**src/rtl/soc_io_pkg.sv**
```systemverilog
// Shared IO-subsystem constants and types for the UART transmit path.
package soc_io_pkg;

    localparam int unsigned UART_DW         = 8;
    localparam int unsigned UART_FIFO_DEPTH = 4;

    // Identifies which hart-side write port a byte came from.
    typedef enum logic {
        SRC_A = 1'b0,
        SRC_B = 1'b1
    } src_t;

endpackage

```
**src/rtl/uart_tx_fifo.sv**
```systemverilog
// Small synchronous FIFO for one hart-side UART write port.
// Pushes into a full FIFO and pops from an empty FIFO are ignored.
module uart_tx_fifo
    import soc_io_pkg::*;
#(
    parameter int unsigned DEPTH = UART_FIFO_DEPTH,
    parameter int unsigned DW    = UART_DW,
    localparam int unsigned AW   = $clog2(DEPTH),
    localparam int unsigned CW   = $clog2(DEPTH) + 1
) (
    input  logic          clk_i,
    input  logic          rst_i,
    input  logic          push_i,
    input  logic [DW-1:0] wdata_i,
    input  logic          pop_i,
    output logic [DW-1:0] rdata_o,
    output logic [CW-1:0] count_o,
    output logic          full_o,
    output logic          empty_o
);

    logic [DW-1:0] mem_q [DEPTH];
    logic [AW-1:0] wptr_q, wptr_d;
    logic [AW-1:0] rptr_q, rptr_d;
    logic [CW-1:0] count_q, count_d;
    logic          do_push;
    logic          do_pop;

    // Status comes from the registered count only.
    assign full_o  = (count_q == CW'(DEPTH));
    assign empty_o = (count_q == '0);
    assign count_o = count_q;
    assign rdata_o = mem_q[rptr_q];

    assign do_push = push_i && !full_o;
    assign do_pop  = pop_i && !empty_o;

    // Pointer and occupancy next-state; pointers wrap naturally (DEPTH is a power of two).
    always_comb begin
        wptr_d  = wptr_q;
        rptr_d  = rptr_q;
        count_d = count_q;
        if (do_push) wptr_d = wptr_q + AW'(1);
        if (do_pop)  rptr_d = rptr_q + AW'(1);
        unique case ({do_push, do_pop})
            2'b10:   count_d = count_q + CW'(1);
            2'b01:   count_d = count_q - CW'(1);
            default: count_d = count_q;
        endcase
    end

    // Pointer and count registers.
    always_ff @(posedge clk_i or posedge rst_i) begin
        if (rst_i) begin
            wptr_q  <= '0;
            rptr_q  <= '0;
            count_q <= '0;
        end else begin
            wptr_q  <= wptr_d;
            rptr_q  <= rptr_d;
            count_q <= count_d;
        end
    end

    // Storage array; contents are don't-care until written.
    always_ff @(posedge clk_i) begin
        if (do_push) mem_q[wptr_q] <= wdata_i;
    end

endmodule

```
**src/rtl/uart_tx_arbiter.sv**
```systemverilog
// Shares one UART emitter between two hart-side write ports: two per-port FIFOs
// drained round-robin into a registered valid/ready output stage.
module uart_tx_arbiter
    import soc_io_pkg::*;
#(
    parameter int unsigned DEPTH = UART_FIFO_DEPTH,
    parameter int unsigned DW    = UART_DW,
    localparam int unsigned CW   = $clog2(DEPTH) + 1
) (
    input  logic          clk,
    input  logic          reset,
    input  logic          a_valid,
    input  logic [DW-1:0] a_data,
    output logic          a_full,
    output logic          a_ovf,
    input  logic          b_valid,
    input  logic [DW-1:0] b_data,
    output logic          b_full,
    output logic          b_ovf,
    output logic          uart_valid,
    output logic [DW-1:0] uart_data,
    input  logic          uart_ready,
    output logic          idle
);

    logic [DW-1:0] a_rdata, b_rdata;
    logic [CW-1:0] a_count, b_count;
    logic          a_empty, b_empty;
    logic          a_pop, b_pop;
    logic          load;

    logic          out_valid_q, out_valid_d;
    logic [DW-1:0] out_data_q, out_data_d;
    // out_src only changes on a pop, so it doubles as the round-robin last_src state.
    src_t          out_src_q, out_src_d;
    logic          a_ovf_q, a_ovf_d;
    logic          b_ovf_q, b_ovf_d;

    uart_tx_fifo #(
        .DEPTH (DEPTH),
        .DW    (DW)
    ) u_fifo_a (
        .clk_i   (clk),
        .rst_i   (reset),
        .push_i  (a_valid),
        .wdata_i (a_data),
        .pop_i   (a_pop),
        .rdata_o (a_rdata),
        .count_o (a_count),
        .full_o  (a_full),
        .empty_o (a_empty)
    );

    uart_tx_fifo #(
        .DEPTH (DEPTH),
        .DW    (DW)
    ) u_fifo_b (
        .clk_i   (clk),
        .rst_i   (reset),
        .push_i  (b_valid),
        .wdata_i (b_data),
        .pop_i   (b_pop),
        .rdata_o (b_rdata),
        .count_o (b_count),
        .full_o  (b_full),
        .empty_o (b_empty)
    );

    assign load = !out_valid_q || (out_valid_q && uart_ready);

    // Round-robin pick and output-register load; A wins ties when B went last.
    always_comb begin
        out_valid_d = out_valid_q;
        out_data_d  = out_data_q;
        out_src_d   = out_src_q;
        a_pop       = 1'b0;
        b_pop       = 1'b0;
        if (load) begin
            if (!a_empty && (b_empty || out_src_q == SRC_B)) begin
                out_valid_d = 1'b1;
                out_data_d  = a_rdata;
                out_src_d   = SRC_A;
                a_pop       = 1'b1;
            end else if (!b_empty) begin
                out_valid_d = 1'b1;
                out_data_d  = b_rdata;
                out_src_d   = SRC_B;
                b_pop       = 1'b1;
            end else begin
                out_valid_d = 1'b0;
            end
        end
    end

    // Sticky overflow flags: set when a write hits a full FIFO.
    always_comb begin
        a_ovf_d = a_ovf_q | (a_valid & a_full);
        b_ovf_d = b_ovf_q | (b_valid & b_full);
    end

    // Output stage and overflow registers.
    always_ff @(posedge clk or posedge reset) begin
        if (reset) begin
            out_valid_q <= 1'b0;
            out_data_q  <= '0;
            out_src_q   <= SRC_B;
            a_ovf_q     <= 1'b0;
            b_ovf_q     <= 1'b0;
        end else begin
            out_valid_q <= out_valid_d;
            out_data_q  <= out_data_d;
            out_src_q   <= out_src_d;
            a_ovf_q     <= a_ovf_d;
            b_ovf_q     <= b_ovf_d;
        end
    end

    assign uart_valid = out_valid_q;
    assign uart_data  = out_data_q;
    assign a_ovf      = a_ovf_q;
    assign b_ovf      = b_ovf_q;
    assign idle       = !out_valid_q && (a_count == '0) && (b_count == '0);

endmodule

```
**config.mk**
```make
export PLATFORM = asap7
export DESIGN_NAME = uart_tx_arbiter
export DESIGN_NICKNAME = d
export VERILOG_FILES = /design/src/rtl/soc_io_pkg.sv /design/src/rtl/uart_tx_fifo.sv /design/src/rtl/uart_tx_arbiter.sv
export SDC_FILE = /design/constraint.sdc
export NUM_CORES = 1
export LEC_CHECK = 0
export BUFFER_PORTS_ARGS = -buffer_cell BUFx4_ASAP7_75t_R
export CAP_MARGIN = 20
export CORE_ASPECT_RATIO = 2
export CORE_MARGIN = 1
export CORE_UTILIZATION = 55
export CORNER = BC
export CTS_BUF_LIST = BUFx8_ASAP7_75t_R
export DETAILED_ROUTE_END_ITERATION = 6
export MAX_ROUTING_LAYER = M5
export PLACE_DENSITY = 0.82
export REMOVE_ABC_BUFFERS = 1
export SYNTH_ARGS = -nofsm -noshare
export SYNTH_HDL_FRONTEND = slang
export SYNTH_SLANG_ARGS = --single-unit
```
**constraint.sdc**
```tcl
# times in ps, capacitances in fF
create_clock -name clk -period 238 [get_ports clk]
set_input_delay 11.9 -clock clk [delete_from_list [all_inputs] [get_ports clk]]
set_output_delay 11.9 -clock clk [all_outputs]
set_load 2 [all_outputs]
```
# Yosys cells after proc, flatten, opt, wreduce, memory -nomap -nowiden

Memories as Yosys holds them, arrays and structs flattened.
Index checks and enable logic that the tools add are counted.

Input bits: 21
Memories kept: 2
Register bits after elaboration: 26
RAM bits: 64

Memory list:

| name           | depth | width | read ports | clocked after memory_dff | write ports | RTL line           | RTL |
|---|---|---|---|---|---|---|---|
| u_fifo_a.mem_q | 4     | 8     | 1          | 0                        | 1           | uart_tx_fifo.sv:22 | `logic [DW-1:0] mem_q [DEPTH];` |
| u_fifo_b.mem_q | 4     | 8     | 1          | 0                        | 1           | uart_tx_fifo.sv:22 |  |

$add $sub $neg: 8
Bitwise logic cells: 4
Reduce and logical (&&, ||, !) cells: 20
Eq/ne operators: 7
Mux-type cells: 16

Operator list:

| kind                | count |
|---|---|
| $mux 8              | 2 |
| $mux 1              | 12 |
| $pmux 3 s2          | 2 |
| $add 2x1->2 const B | 4 |
| $logic_and 1x1->1   | 8 |
| $add 3x1->3 const B | 2 |
| $eq 3x3->1 const B  | 2 |
| $logic_not 3->1     | 2 |
| $sub 3x1->3 const B | 2 |
| $logic_not 1->1     | 5 |
| $eq 2x1->1 const B  | 2 |
| $eq 2x2->1 const B  | 2 |
| $reduce_bool 2->1   | 2 |
| $and 1x1->1         | 2 |
| $logic_or 1x1->1    | 2 |
| $ne 2x2->1 const B  | 1 |
| $or 1x1->1          | 2 |
| $reduce_and 2->1    | 1 |

# Longest topological paths before layout

Gate-level depths: netlist (run 1).

Depth in word-level cells: 8
Mapped depth: 8
Depth with buffers taken out: 5

# By module

A second synthesis (run 1) with hierarchy kept.

Cell total of the unflattened synthesis: 494
Area total of the unflattened synthesis: 66.120 µm²

By module, submodules not included:

| module                   | times used | area an instance (µm²) | cells an instance |
|---|---|---|---|
| uart_tx_fifo at u_fifo_b | 1          | 28.081                 | 213 |
| uart_tx_fifo at u_fifo_a | 1          | 28.066                 | 212 |
| uart_tx_arbiter          | 1          | 9.973                  | 69 |

# Worst setup path before layout (run 1)

No wires, ideal clock.

Kind: register to register
From: reg u_fifo_b.count_q[1], in the netlist u_fifo_b.count_o[1]
To: reg u_fifo_a.count_q[2], in the netlist u_fifo_a.count_o[2]
Setup slack: 53.4 ps
Stages on the path, launching flop included: 7
Period minus slack after synthesis: 184.6 ps
Data required time: 223.3 ps
Arrival: 170.0 ps
Path buffers: 1
Cells stage by stage: DFFASRHQNx1 > NAND3x1 > AOI21x1 > BUFx3 > NAND2x1 > AO32x1 > XNOR2x2

Cells in the longest elaborated chain, start to end: 8
Elaborated cells between the ends (all ways): 10
Those cells by class: eq/ne (2); mux (3); reduce/logical (5)

Ends and longest elaborated chain:

| item                                            | RTL line              | RTL |
|---|---|---|
| start: declaration                              | uart_tx_fifo.sv:25    | `logic [CW-1:0] count_q, count_d;` |
| start signal: assignment                        | uart_tx_fifo.sv:61    | `count_q <= count_d;` |
| $logic_not 3->1 *                               | uart_tx_fifo.sv:31    | `assign empty_o = (count_q == '0);` |
| $logic_or 1x1->1 *                              | uart_tx_arbiter.sv:79 | `if (!a_empty && (b_empty \|\| out_src_q == SRC_B)) begin` |
| $logic_and 1x1->1 *                             | uart_tx_arbiter.sv:79 |  |
| $mux 1 *                                        | uart_tx_arbiter.sv:79 |  |
| $mux 1 *                                        | uart_tx_arbiter.sv:78 | `if (load) begin` |
| $logic_and 1x1->1 *                             | uart_tx_fifo.sv:36    | `assign do_pop = pop_i && !empty_o;` |
| $eq 2x1->1 or $eq 2x2->1 (tied branches)        | uart_tx_fifo.sv:45    | `unique case ({do_push, do_pop})` |
| $pmux 3 s2 or $reduce_bool 2->1 (tied branches) | --                    |  |
| end signal: assignment                          | uart_tx_fifo.sv:61    |  |
| end: declaration                                | uart_tx_fifo.sv:25    |  |

Mark *: on every way between the ends. The rest lies on a longest branch, timed or not.
A chain may end at the register's enable or synchronous reset.

# Worst setup path after layout (run 1)

From: reg u_fifo_b.count_q[0], in the netlist u_fifo_b.count_o[0]
To: reg u_fifo_a.count_q[1], in the netlist u_fifo_a.count_o[1]

The elaborated chain is that of the path after synthesis.

==> results.txt, run 1 <==
OpenSTA, run right after detailed placement, puts the worst setup slack at 32.11 ps. The number of buffers inserted during clock tree synthesis came out at 9. The timing-limited maximum frequency came out at 4775 MHz. The peak supply drop came out at 0.01074 V. The clock group share of total power came out at 12.0%.

The die span in y is 17.25 um. The worst setup path is launched from a flop. The post-route minimum period is 209.4 ps. In this run, distinct cell masters in the synthesized netlist total 31.

The data arrival time of the critical path came out at 236 ps. By instance count, the cell type seen most on the critical path is AO21x1_ASAP7_75t_R. Among all stages on the critical path, the largest delay is contributed by DFFASRHQNx1_ASAP7_75t_R. The number of rows in the core area came out at 56. The first-pass iteration count of the detailed router came out at 3. The placed instances occupy a cell area of 68.99 um2. The number of cells on the worst hold path came out at 3. The total power came out at 3.335 mW.

The synthesized area per cell came out at 0.1369 um2. The ratio of total power to cell area came out at 45980 nW/um2. 35 I/O pins were placed. The latest clock arrival within the worst-skew pair came out at 41 ps. The endpoint identified for the worst register-to-register timing path is u_fifo_a.count_o[1].

The level count of the clock H-tree is 3. Buffers placed on the I/O ports in this run total 34. The chip width is 9.623 um.

The synthesis-stage register bit count is 90. The minimum setup slack in the final design is 28.58 ps. The number of global-route vias before repair is 3951. Together, buffers and inverters on the worst path number 0. The total clock sinks is 90. Compared with the post-synthesis result, the final layout area differs by 13.43%. The remaining antenna violation count after routing is 0.

The reg-to-reg setup timing slack came out at 29 ps. The final design area excluding fillers is 72.52 um2. The cell count after synthesis is 467. The sequential share of the synthesized area came out at 44.61%. In this run the most critical hold path is launched from a_data[3].

The leftover overflow at the end of global routing is 0. The maximum buffer depth of the clock tree is 2. The antenna diode count came out at 0. The floorplan core area came out at 114.3 um2. After synthesis the cells add up to 63.93 um2. The kind of critical path is reg -> reg. The global placement routability congestion is 0.6020. The number of endpoints failing setup at the final stage came out at 0.

The fill cell instance count of the final layout is 602. The worst clock skew is 3.203 ps. The transition time at the pin with the least slew margin is 72.56 ps. The final worst-path cycle share is 87.99%. The max-cap check violation count came out at 0.

The count of routing violations after the opening detailed-route iteration came out at 66. The tightest slew margin relative to the limit came out at 77.33%. The number of vias in the routed layout came out at 4012. The path with the worst hold slack has its endpoint at u_fifo_a.mem_q[2][3].

The area enclosed by the die boundary came out at 166.0 um2. The fraction of the core area covered by cells at the end of the flow is 63.44%. TritonCTS built the clock tree.

The routed length per placed instance came out at 1.611 um. The post-detailed-route DRC marker count is 0. The sequential fraction of design power is 40.6%. The data required time of the critical path came out at 264 ps.

The kind of path behind the tightest hold check is in -> reg. The count of nets after finishing is 560. The adder-cell share of the synthesized area is 0%. Walking the worst path, the cells encountered are NAND3x1 > AO21x1 > OA211x2 > AO21x1 > XNOR2x1. Setup repair after global routing left no endpoint under its margin. The critical path's largest stage delay came out at 63 ps. The leakage power is 40.76 nW.

The half-perimeter wire length of the detailed placement result is 752.2 um. The root buffer cell chosen for the clock tree is BUFx8_ASAP7_75t_R. The internal power of the cells totals 2.140 mW. After synthesis, the largest family of logic cells by area is simple AND/OR/NAND/NOR gates. The share of post-route cells with drive strength above 1 came out at 27.76%.

The global-route wire length before repair is 1775 um. The clock transition at the registers of the reported paths came out at 15 ps. Dividing the detail-routed via count by the number of cells gives 6.116. The proportion of total power due to net switching came out at 35.83%.

The count of final max-slew check failures is 0. The area share of and/or/nand/nor cells after synthesis came out at 20.87%. For this run, the number of Yosys warnings is 1. The setup total negative slack is 0 ps. The number of cells on the worst reg-to-reg path is 5. After Yosys synthesis, XOR and XNOR cells account for 3.558% of the synthesized area. The flow ran to the end, and the final reports show no timing, DRC or antenna violations. The net switching power came out at 1.195 mW. Combinational logic is responsible for 47.3% of the overall power. The post-detailed-routing wire length is 1057 um.

The dominant delay contributor by cell family on the critical path is compound AO/OA/AOI/OAI gates. For this configuration, the core starts out at a cell density of 55.93%. The final count of hold timing violations is 0. The largest fanout on the critical path came out at 10. The startpoint identified for the worst register-to-register timing path is u_fifo_b.count_o[0]. The share of the synthesized area in compound gates (AO/OA/AOI/OAI) is 20.27%.

The worst setup path is captured at a flop. Global routing used 10.82% of the available tracks. The maximum number of pins on one net before global-route repair came out at 25.
synth_stat cells, drive strengths merged:
| library cell | count | share of area [%] |
|---|---|---|
| AND2 | 5 | 0.68 |
| AND3 | 10 | 1.4 |
| AND4 | 17 | 2.7 |
| AO21 | 72 | 10 |
| AO221 | 1 | 0.23 |
| AO32 | 1 | 0.18 |
| AOI21 | 18 | 3.3 |
| BUF | 33 | 6.8 |
| DFFASRHQN | 26 | 15 |
| DFFHQN | 64 | 29 |
| INV | 56 | 3.8 |
| NAND2 | 35 | 5.0 |
| NAND3 | 2 | 0.71 |
| NOR2 | 54 | 7.4 |
| OA21 | 2 | 0.32 |
| OA211 | 33 | 6.0 |
| OAI21 | 1 | 0.18 |
| OR2 | 2 | 0.27 |
| OR3 | 19 | 2.6 |
| OR4 | 1 | 0.16 |
| TIEHI | 1 | 0.068 |
| XNOR2 | 13 | 3.3 |
| XOR2 | 1 | 0.25 |
state kept, by name (all words and copies together), names as in the netlist:
signal and cells:
u_fifo_b.count_o 3, u_fifo_b.wptr_q 2, out_src_q 1, u_fifo_a.mem_q 32, a_ovf 1, u_fifo_a.rptr_q 2
u_fifo_b.mem_q 32, uart_valid 1, u_fifo_b.rptr_q 2, u_fifo_a.wptr_q 2, uart_data 8, u_fifo_a.count_o 3
b_ovf 1
worst max-delay path by stage:
stage,start,end,depth (start not counted)
2_1_floorplan,u_fifo_a.count_o[0],u_fifo_a.mem_q[2][6],5
3_3_place_gp,u_fifo_b.count_o[1],u_fifo_a.count_o[1],5
3_5_place_dp,u_fifo_b.count_o[0],u_fifo_a.count_o[1],5
4_1_cts,u_fifo_b.count_o[0],u_fifo_a.count_o[1],5
5_1_grt,u_fifo_b.count_o[0],u_fifo_a.count_o[1],5
6_report,u_fifo_b.count_o[0],u_fifo_a.count_o[1],5
tightest hold or removal path, cell delays in order:
cell and delay [ps]:
BUFx2_ASAP7_75t_R 10, BUFx4_ASAP7_75t_R 18, AO21x1_ASAP7_75t_R 15
power by group through the flow:
stage	Sequential (mW)	Clock, mW	Combinational (mW)
floorplan	1.42	0	1.24
global placement	1.37	0	1.54
detailed placement	1.37	0	1.57
CTS	1.35	0.404	1.58
global route	1.37	0.420	1.64
finish	1.35	0.402	1.58
layer usage:
layer / wire length [um] / share of wire, % / global-route usage (%) / vias up
M7: 0 / 0 / - / -
M6: 0 / 0 / - / 0
M5: 25 / 2.4 / 2.346 / 0
M4: 79 / 7.5 / 2.111 / 20
M3: 551 / 52 / 17.49 / 176
M2: 400 / 38 / 18.39 / 2157
M1: - / - / - / 1659
timing repair:
action                     CTS  global route
hold buffers                19             0
hold endpoints to repair    60             0
setup endpoints to repair    0             0
setup buffers                0             0
gates resized for setup      0             0
stage by stage:
step,cells,hold WS (ps)
2_1_floorplan,459,14.84
6_report,656,1.813
5_1_grt,656,0.4514
4_1_cts,656,1.913
3_3_place_gp,621,33.91
3_5_place_dp,621,33.79
kinds of logic after synthesis:
kind of cell    count (synthesis)
simple gates                  145
compound gates                128
flops                          90
buf+inv                        89
xor+xnor                       14
other cells                     1
layout by cell type (no fill, tap or decap), drive strengths merged:
master	count
OA211	33
INV	62
DFFHQN	64
OR3	19
AND2	5
AND4	17
OA21	2
XOR2	1
DFFASRHQN	26
NOR2	54
NAND3	2
XNOR2	13
AO21	72
OR2	2
AND3	10
BUF	79
TIEHI	26
AO221	1
AOI21	18
NAND2	35
OR4	1
AO32	1
OAI21	1
area by class of cell:
type	instances	area, um2	share of cell area (%)
Clock buffer	10	1.750	2.413
Clock inverter	6	0.3937	0.5428
Inverter	56	2.449	3.378
Multi-Input combinational cell	287	28.58	39.40
Sequential cell	90	28.52	39.32
Tap cell	112	3.266	4.503
Tie cell	26	1.137	1.568
Timing Repair Buffer	69	6.430	8.866
(Power assumes the default switching activity.)
==> inputs of run 2 (changes only) <==
--- a/config.mk
+++ b/config.mk
@@ -5,6 +5,7 @@
 export SDC_FILE = /design/constraint.sdc
 export NUM_CORES = 1
 export LEC_CHECK = 0
+export ABC_AREA = 1
 export BUFFER_PORTS_ARGS = -buffer_cell BUFx4_ASAP7_75t_R
 export CAP_MARGIN = 20
 export CORE_ASPECT_RATIO = 2
==> results.txt, run 2 <==
The area share of the largest cell type after synthesis came out at 29.03% (-0.16 points). The routed length per placed instance came out at 1.659 um (+2.9%). The buffering stage count on the worst path with inverters included came out at 3 (+3). In this run the critical register-to-register path is captured at u_fifo_a.mem_q[0][1]. The routed length on M2 is 372 um (-7.0%). The number of buffers added on ports came out at 34 (unchanged). The combinational share of power is 50.2% (+2.9 points). The most common cell in the synthesized netlist is AO21x1_ASAP7_75t_R.

The count of nets after finishing was 566 (+1.1%). In this run the most critical hold path is launched from uart_ready. The leakage power was 40.50 nW (-0.63%).

The highest layer touched by signal routing is M5. The proportion of register bits with asynchronous set or reset after synthesis is 28.89% (unchanged). The global-route wire length before repair is 1829 um (+3.0%). The remaining antenna violation count after routing came out at 0 (unchanged). The number of warnings issued by yosys is 1 (unchanged).

The maximum buffer depth of the clock tree came out at 2 (unchanged). The sequential fraction of design power came out at 38.1% (-2.5 points). The cell area after synthesis was 64.28 um2 (+0.55%). The worst setup path is captured at an output pin. The number of cells on the worst hold path came out at 3 (unchanged). The global placement routability congestion came out at 0.6109 (+1.5%). The count of different cell masters after synthesis is 32 (+3.2%). The run finished with clean final reports.

The net switching power was 1.303 mW (+9.1%). The largest fanout on the critical path is 9 (-1). The multi-input logic area came out at 31.29 um2 (+9.5%).

The leftover overflow at the end of global routing came out at 0 (unchanged). The floorplan core area came out at 115.1 um2 (+0.71%). The final worst-path cycle share was 95.23% (+7.2 points).

The half-perimeter wire length of the detailed placement result came to 812 um (+8.0%). The proportion of total power due to net switching was 38.00% (+2.2 points). The synthesis-stage register bit count came out at 90 (unchanged). The peak supply drop came out at 0.009554 V (-11%). The number of rows in the core area is 56 (unchanged). The final count of hold timing violations is 0 (unchanged). The most used flip-flop cell after synthesis is DFFHQNx1_ASAP7_75t_R. The count of routing violations after the opening detailed-route iteration was 82 (+24%). The level count of the clock H-tree is 3 (unchanged).

The max-cap check violation count is 0 (unchanged). The critical path is of the reg -> out type. The number of cells on the worst reg-to-reg path came out at 6 (+1). The routed length on M3 was 636 um (+15%).

The die span in y came out at 17.29 um (+0.24%). The ratio of total power to cell area is 46000 nW/um2 (about the same). The cell count after synthesis is 463 (-0.86%). The tightest min-delay check is of the in -> reg type. The path with the worst hold slack has its endpoint at uart_valid. The most area-hungry cell type in the Yosys netlist is DFFHQNx1_ASAP7_75t_R. The worst clock skew is 3.461 ps (+0.2580 ps). The data arrival time of the critical path came out at 215 ps (-21 ps).

The post-route minimum period is 226.6 ps (+17.22 ps). The synthesized area per cell came out at 0.1388 um2 (+1.4%). The post-detailed-routing wire length came out at 1098 um (+3.9%). Traced cell by cell, the critical path runs through NAND3x2 > INVx1 > NAND2x2 > BUFx3 > NOR2x1 > BUFx4. The relative area change from synthesis to final layout is 15.97%. The post-detailed-route via-to-cell ratio is 6.130 (+0.23%). The clock group share of total power came to 11.7% (-0.3 points).

The number of buffers inserted during clock tree synthesis came out at 9 (unchanged). The post-detailed-route DRC marker count is 0 (unchanged). The share of post-route cells with drive strength above 1 came out at 29.64% (+1.9 points). The first-pass iteration count of the detailed router came to 4 (+1). The cell-internal power is 2.126 mW (-0.63%). The antenna diode count came out at 0 (unchanged). The tightest slew margin relative to the limit came to 65.13% (-12 points).

The critical path's largest stage delay came out at 62 ps (about the same). The initial cell density of the core came out at 55.84% (-0.093 points). The sequential share of the synthesized area came out at 44.36% (-0.24 points). The count of final max-slew check failures came to 0 (unchanged). The latest clock arrival within the worst-skew pair came out at 42 ps (about the same). The clock transition at the registers of the reported paths came out at 15 ps (about the same). The worst setup path is launched from a flop. After synthesis, the most frequently instantiated cells are 87 x AO21x1_ASAP7_75t_R, 64 x DFFHQNx1_ASAP7_75t_R, 64 x NAND2x1_ASAP7_75t_R, 48 x OA21x2_ASAP7_75t_R, 37 x NOR2x1_ASAP7_75t_R.

The area enclosed by the die boundary came out at 166.7 um2 (+0.46%). The data required time of the critical path came out at 226 ps (-38 ps). The number of endpoints failing setup at the final stage is 0 (unchanged).

The number of global-route vias before repair came out at 4040 (+2.3%). The chip width came out at 9.644 um (+0.22%). Leaving out fill and tap cells, the most frequent cell in the layout is AO21x1_ASAP7_75t_R.

The maximum number of pins on one net before global-route repair was 20 (-20%). The minimum setup slack in the final design was 11.36 ps (-17.22 ps). The transition time at the pin with the least slew margin was 111.6 ps (+39.02 ps). In this run the clock root is driven by a BUFx8_ASAP7_75t_R.

The number of vias in the routed layout came out at 4058 (+1.1%). The setup slack at placement is 22.20 ps (-9.915 ps). Setup repair after global routing left no endpoint under its margin. The number of ports placed on the die boundary came out at 35 (unchanged). The register cell area after layout is 28.52 um2 (unchanged). The total power is 3.429 mW (+2.8%). The reg-to-reg setup timing slack is 16 ps (-13 ps). The top cell types in the final layout, fill and taps aside, are 87 x AO21x1_ASAP7_75t_R, 64 x NAND2x1_ASAP7_75t_R, 64 x DFFHQNx1_ASAP7_75t_R. On the critical path, the stage with the largest delay is an instance of DFFASRHQNx1_ASAP7_75t_R. The total clock sinks came to 90 (unchanged). The kind of cell with the highest combined delay along the critical path is flip-flops. Yosys attributes the largest share of cell area to DFFHQNx1_ASAP7_75t_R 29%, DFFASRHQNx1_ASAP7_75t_R 15%, AO21x1_ASAP7_75t_R 12%. The fill cell instance count of the final layout is 594 (-1.3%). The setup total negative slack came out at 0 ps (unchanged). The timing-limited maximum frequency came out at 4412 MHz (-7.6%).

The total routing resource utilization after global routing is 11.18% (+0.36 points). The M4 wire length is 55 um (-30%). The startpoint identified for the worst register-to-register timing path is u_fifo_a.count_o[0]. TritonCTS built the clock tree.
run 2: cell count changes in the layout (fill, tap and decap cells not counted), sizes merged, moves of 11 or more:
cell   previous run  this run
AOI21            18         3
AND4             17         0
OA211            33         0
OR3              19         3
XNOR2            13         2
OAI21             1        21
INV              62        43
NAND2            35        72
AO21             72        89
NOR2             54        38
OA21              2        48
run 2: worst max path at each step:
stage | slack [ps] | from | cells after the start | to
finish | 11 | u_fifo_a.count_o[1] | 6 | idle
global route | 2 | u_fifo_a.count_o[1] | 6 | idle
CTS | 3 | u_fifo_a.count_o[1] | 6 | idle
detailed placement | 22 | u_fifo_a.count_o[1] | 5 | u_fifo_a.mem_q[0][1]
global placement | 27 | u_fifo_a.count_o[1] | 5 | u_fifo_a.mem_q[0][0]
floorplan | 10 | u_fifo_b.count_o[0] | 5 | u_fifo_b.mem_q[1][0]
run 2: area by class of cell:
type | instances | share of cell area (%)
multi-input cells | 311 | 41.97
inverters | 37 | 2.269
flip-flops and latches | 90 | 38.26
clock buffers | 9 | 2.112
clock inverters | 7 | 1.017
tie cells | 26 | 1.526
well taps | 112 | 4.381
repair buffers | 70 | 8.469
run 2: cells by family (layout without fill, tap and decap cells):
group | after synthesis | count (layout) | share of synthesized area [%]
AOI/OAI and AO/OA | 164 | 164 | 24.86
xor gates and xnor gates | 10 | 10 | 2.495
buffers and inverters | 61 | 123 | 7.099
DFF | 90 | 90 | 44.36
other | 1 | 26 | 0.06804
and+or+nand+nor | 137 | 137 | 21.12
run 2: power by group through the flow:
stage / clock network (mW) / registers (mW) / logic, mW
floorplan: 0 / 1.34 / 1.40
global placement: 0 / 1.31 / 1.69
detailed placement: 0 / 1.32 / 1.71
CTS: 0.403 / 1.30 / 1.72
global route: 0.417 / 1.32 / 1.79
finish: 0.400 / 1.31 / 1.72
run 2: metrics by stage:
stage	util, %	hold WS [ps]	instances	cell area [um2]
final	64.75	1.246	662	74.55
after global routing	64.75	0.6550	662	74.55
after CTS	64.64	0.5729	662	74.42
after detailed placement	61.28	32.96	625	70.55
after global placement	61.28	32.78	625	70.55
after floorplan	-	14.23	464	62.50
run 2: per-layer routing:
metal | GRT usage, % | vias up
M7 | - | -
M6 | - | 0
M5 | 2.845 | 0
M4 | 1.748 | 36
M3 | 20.01 | 144
M2 | 16.46 | 2221
M1 | - | 1657
run 2: worst reg2reg max path, stage by stage, from the launching register on:
cell,delay (ps)
DFFASRHQNx1_ASAP7_75t_R,63
NAND2x2_ASAP7_75t_R,25
OAI21x1_ASAP7_75t_R,20
INVx3_ASAP7_75t_R,21
NAND3x1_ASAP7_75t_R,42
NAND2x1_ASAP7_75t_R,24
OA21x2_ASAP7_75t_R,18
run 2: what timing repair did:
item,4_1_cts,5_1_grt
gates resized for setup,0,1
endpoints found under the hold margin,74,0
hold buffers,21,0
setup buffers,0,0
endpoints found under the setup margin,0,1
==> inputs of run 3 (changes only) <==
--- a/config.mk
+++ b/config.mk
@@ -14,9 +14,11 @@
 export CORNER = BC
 export CTS_BUF_LIST = BUFx8_ASAP7_75t_R
 export DETAILED_ROUTE_END_ITERATION = 6
+export GPL_TIMING_DRIVEN = 0
 export MAX_ROUTING_LAYER = M5
 export PLACE_DENSITY = 0.82
 export REMOVE_ABC_BUFFERS = 1
+export SETUP_SLACK_MARGIN = 30.0
 export SYNTH_ARGS = -nofsm -noshare
 export SYNTH_HDL_FRONTEND = slang
 export SYNTH_SLANG_ARGS = --single-unit
==> results.txt, run 3 (synthesis gave the netlist of run 2 again) <==
The run finished with clean final reports. The floorplan core area came out at 115.1 um2 (unchanged). The post-detailed-route via-to-cell ratio came out at 6.229 (+1.6%). The largest fanout on the critical path is 5 (-4). The setup slack at placement came out at -11.79 ps (-33.98 ps). The first-pass iteration count of the detailed router came out at 6 (+2).

The number of rows in the core area was 56 (unchanged). The kind of path behind the tightest hold check is in -> reg. The worst clock skew came out at 3.555 ps (+0.09494 ps). The antenna diode count was 0 (unchanged). The number of global-route vias before repair is 3959 (-2.0%). The ratio of total power to cell area is 46900 nW/um2 (+1.9%). The final worst-path cycle share is 84.04% (-11 points).

The relative area change from synthesis to final layout is 18.05%. The leftover overflow at the end of global routing came out at 0 (unchanged). The routed length per placed instance came to 1.661 um (+0.13%). The top cell types in the final layout, fill and taps aside, are 87 x AO21x1_ASAP7_75t_R, 64 x NAND2x1_ASAP7_75t_R, 64 x DFFHQNx1_ASAP7_75t_R. The peak supply drop came out at 0.008961 V (-6.2%).

The final design area excluding fillers came out at 75.89 um2 (+1.8%). The number of vias in the routed layout is 4186 (+3.2%). The remaining antenna violation count after routing came out at 0 (unchanged).

The register cell area after layout came out at 28.52 um2 (unchanged). The critical path starts at u_fifo_b.count_o[0]. The post-detailed-route DRC marker count is 0 (unchanged). The half-perimeter wire length of the detailed placement result came out at 773 um (-4.8%). TritonCTS built the clock tree. The number of ports placed on the die boundary was 35 (unchanged). The post-detailed-routing wire length is 1116 um (+1.6%). The startpoint identified for the worst register-to-register timing path is u_fifo_b.count_o[0].

The post-route minimum period was 200.0 ps (-26.63 ps). The initial cell density of the core is 55.84% (unchanged). The count of final max-slew check failures came to 0 (unchanged). The global-route wire length before repair came out at 1810 um (-1.0%). The global placement routability congestion is 0.6116 (+0.11%). The multi-input logic area is 31.71 um2 (+1.4%). The worst setup path is launched from a flop. The latest clock arrival within the worst-skew pair came out at 42 ps (about the same). The total routing resource utilization after global routing came out at 11.21% (+0.028 points). The clock transition at the registers of the reported paths came to 14 ps (about the same). The number of endpoints failing setup at the final stage is 0 (unchanged). The tree is rooted in a BUFx8_ASAP7_75t_R.

The level count of the clock H-tree is 3 (unchanged). The chip width came to 9.644 um (unchanged). The final count of hold timing violations is 0 (unchanged). The data required time of the critical path is 267 ps (+41 ps). The maximum buffer depth of the clock tree came out at 2 (unchanged). The share of post-route cells with drive strength above 1 came out at 32.14% (+2.5 points). The maximum number of pins on one net before global-route repair came out at 27 (+35%).

The startpoint identified for the worst hold timing path is b_valid. The die span in y came out at 17.29 um (unchanged). The minimum setup slack in the final design is 37.99 ps (+26.63 ps). The transition time at the pin with the least slew margin was 164.8 ps (+53.20 ps). Setup repair after global routing left no endpoint under its margin.

The total clock sinks is 90 (unchanged). The tightest slew margin relative to the limit was 48.51% (-17 points). The number of buffers inserted during clock tree synthesis is 9 (unchanged). The setup total negative slack came out at 0 ps (unchanged).

The leakage power came out at 42.07 nW (+3.9%). The timing-limited maximum frequency is 5000 MHz (+13%). Leaving out fill and tap cells, the most frequent cell in the layout is AO21x1_ASAP7_75t_R. The worst setup path is captured at a flop. The area enclosed by the die boundary was 166.7 um2 (unchanged). The number of buffers added on ports came to 34 (unchanged). The data arrival time of the critical path is 229 ps (+14 ps). The fill cell instance count of the final layout came out at 576 (-3.0%). The count of routing violations after the opening detailed-route iteration came out at 52 (-37%). The worst setup path is of the reg -> reg kind. The max-cap check violation count came out at 0 (unchanged). The instance area at placement came out at 69.24 um2 (-1.9%).

The count of nets after finishing is 576 (+1.8%).
[run 3: final cells by class]
type / instances / share of cell area, %
tie cells: 26 / 1.499
well taps: 112 / 4.304
flip-flops and latches: 90 / 37.58
clock inverters: 4 / 0.3074
multi-input cells: 312 / 41.79
inverters: 37 / 2.286
clock buffers: 12 / 2.767
repair buffers: 79 / 9.472
[run 3: critical path, cell delays in order (launching register included)]
cell and delay, ps:
DFFASRHQNx1_ASAP7_75t_R 50, NAND2x2_ASAP7_75t_R 22, OAI21x1_ASAP7_75t_R 21, NAND2x2_ASAP7_75t_R 21, NOR2x1_ASAP7_75t_R 17, NAND2x1_ASAP7_75t_R 18
NAND2x1_ASAP7_75t_R 14, XNOR2x2_ASAP7_75t_R 23
[run 3: worst paths after layout]
path                                             to  slack [ps]  cells after the start
worst max-delay path            u_fifo_a.count_o[0]          38                      7
worst min-delay path                          b_ovf           2                      3
worst max register to register  u_fifo_a.count_o[0]          38                      7
worst min register to register            out_src_q          40                      1
max in group asynchronous                 out_src_q         162                      2
min in group asynchronous                     a_ovf          14                      2
[run 3: per-stage QoR]
| step | hold slack, ps | power [mW] | util [%] | std cells |
|---|---|---|---|---|
| 2_1_floorplan | 14.23 | 2.734 | - | 464 |
| 3_3_place_gp | 32.66 | 2.948 | 60.14 | 610 |
| 3_5_place_dp | 32.97 | 2.976 | 60.14 | 610 |
| 4_1_cts | 0.9775 | 3.509 | 65.10 | 662 |
| 5_1_grt | 0.8454 | 3.660 | 65.92 | 672 |
| 6_report | 1.860 | 3.559 | 65.92 | 672 |
[run 3: layer usage]
layer | wire (um) | track usage [%]
M7 | 0 | -
M6 | 0 | -
M5 | 39 | 3.016
M4 | 67 | 2.052
M3 | 626 | 19.72
M2 | 382 | 16.52
[run 3: power breakdown]
group          total (mW)  internal (mW)  switching, mW
Clock               0.428          0.233          0.195
Combinational        1.82          0.935          0.880
Sequential           1.32           1.07          0.242
Total                3.56           2.24           1.32
[run 3: timing repair]
item | in CTS | in global routing
endpoints found under the setup margin | 60 | 20
endpoints found under the hold margin | 64 | 0
pin swaps | 3 | 4
setup buffers | 16 | 10
hold buffers | 19 | 0
resized for setup | 10 | 1
gates cloned | 1 | 0
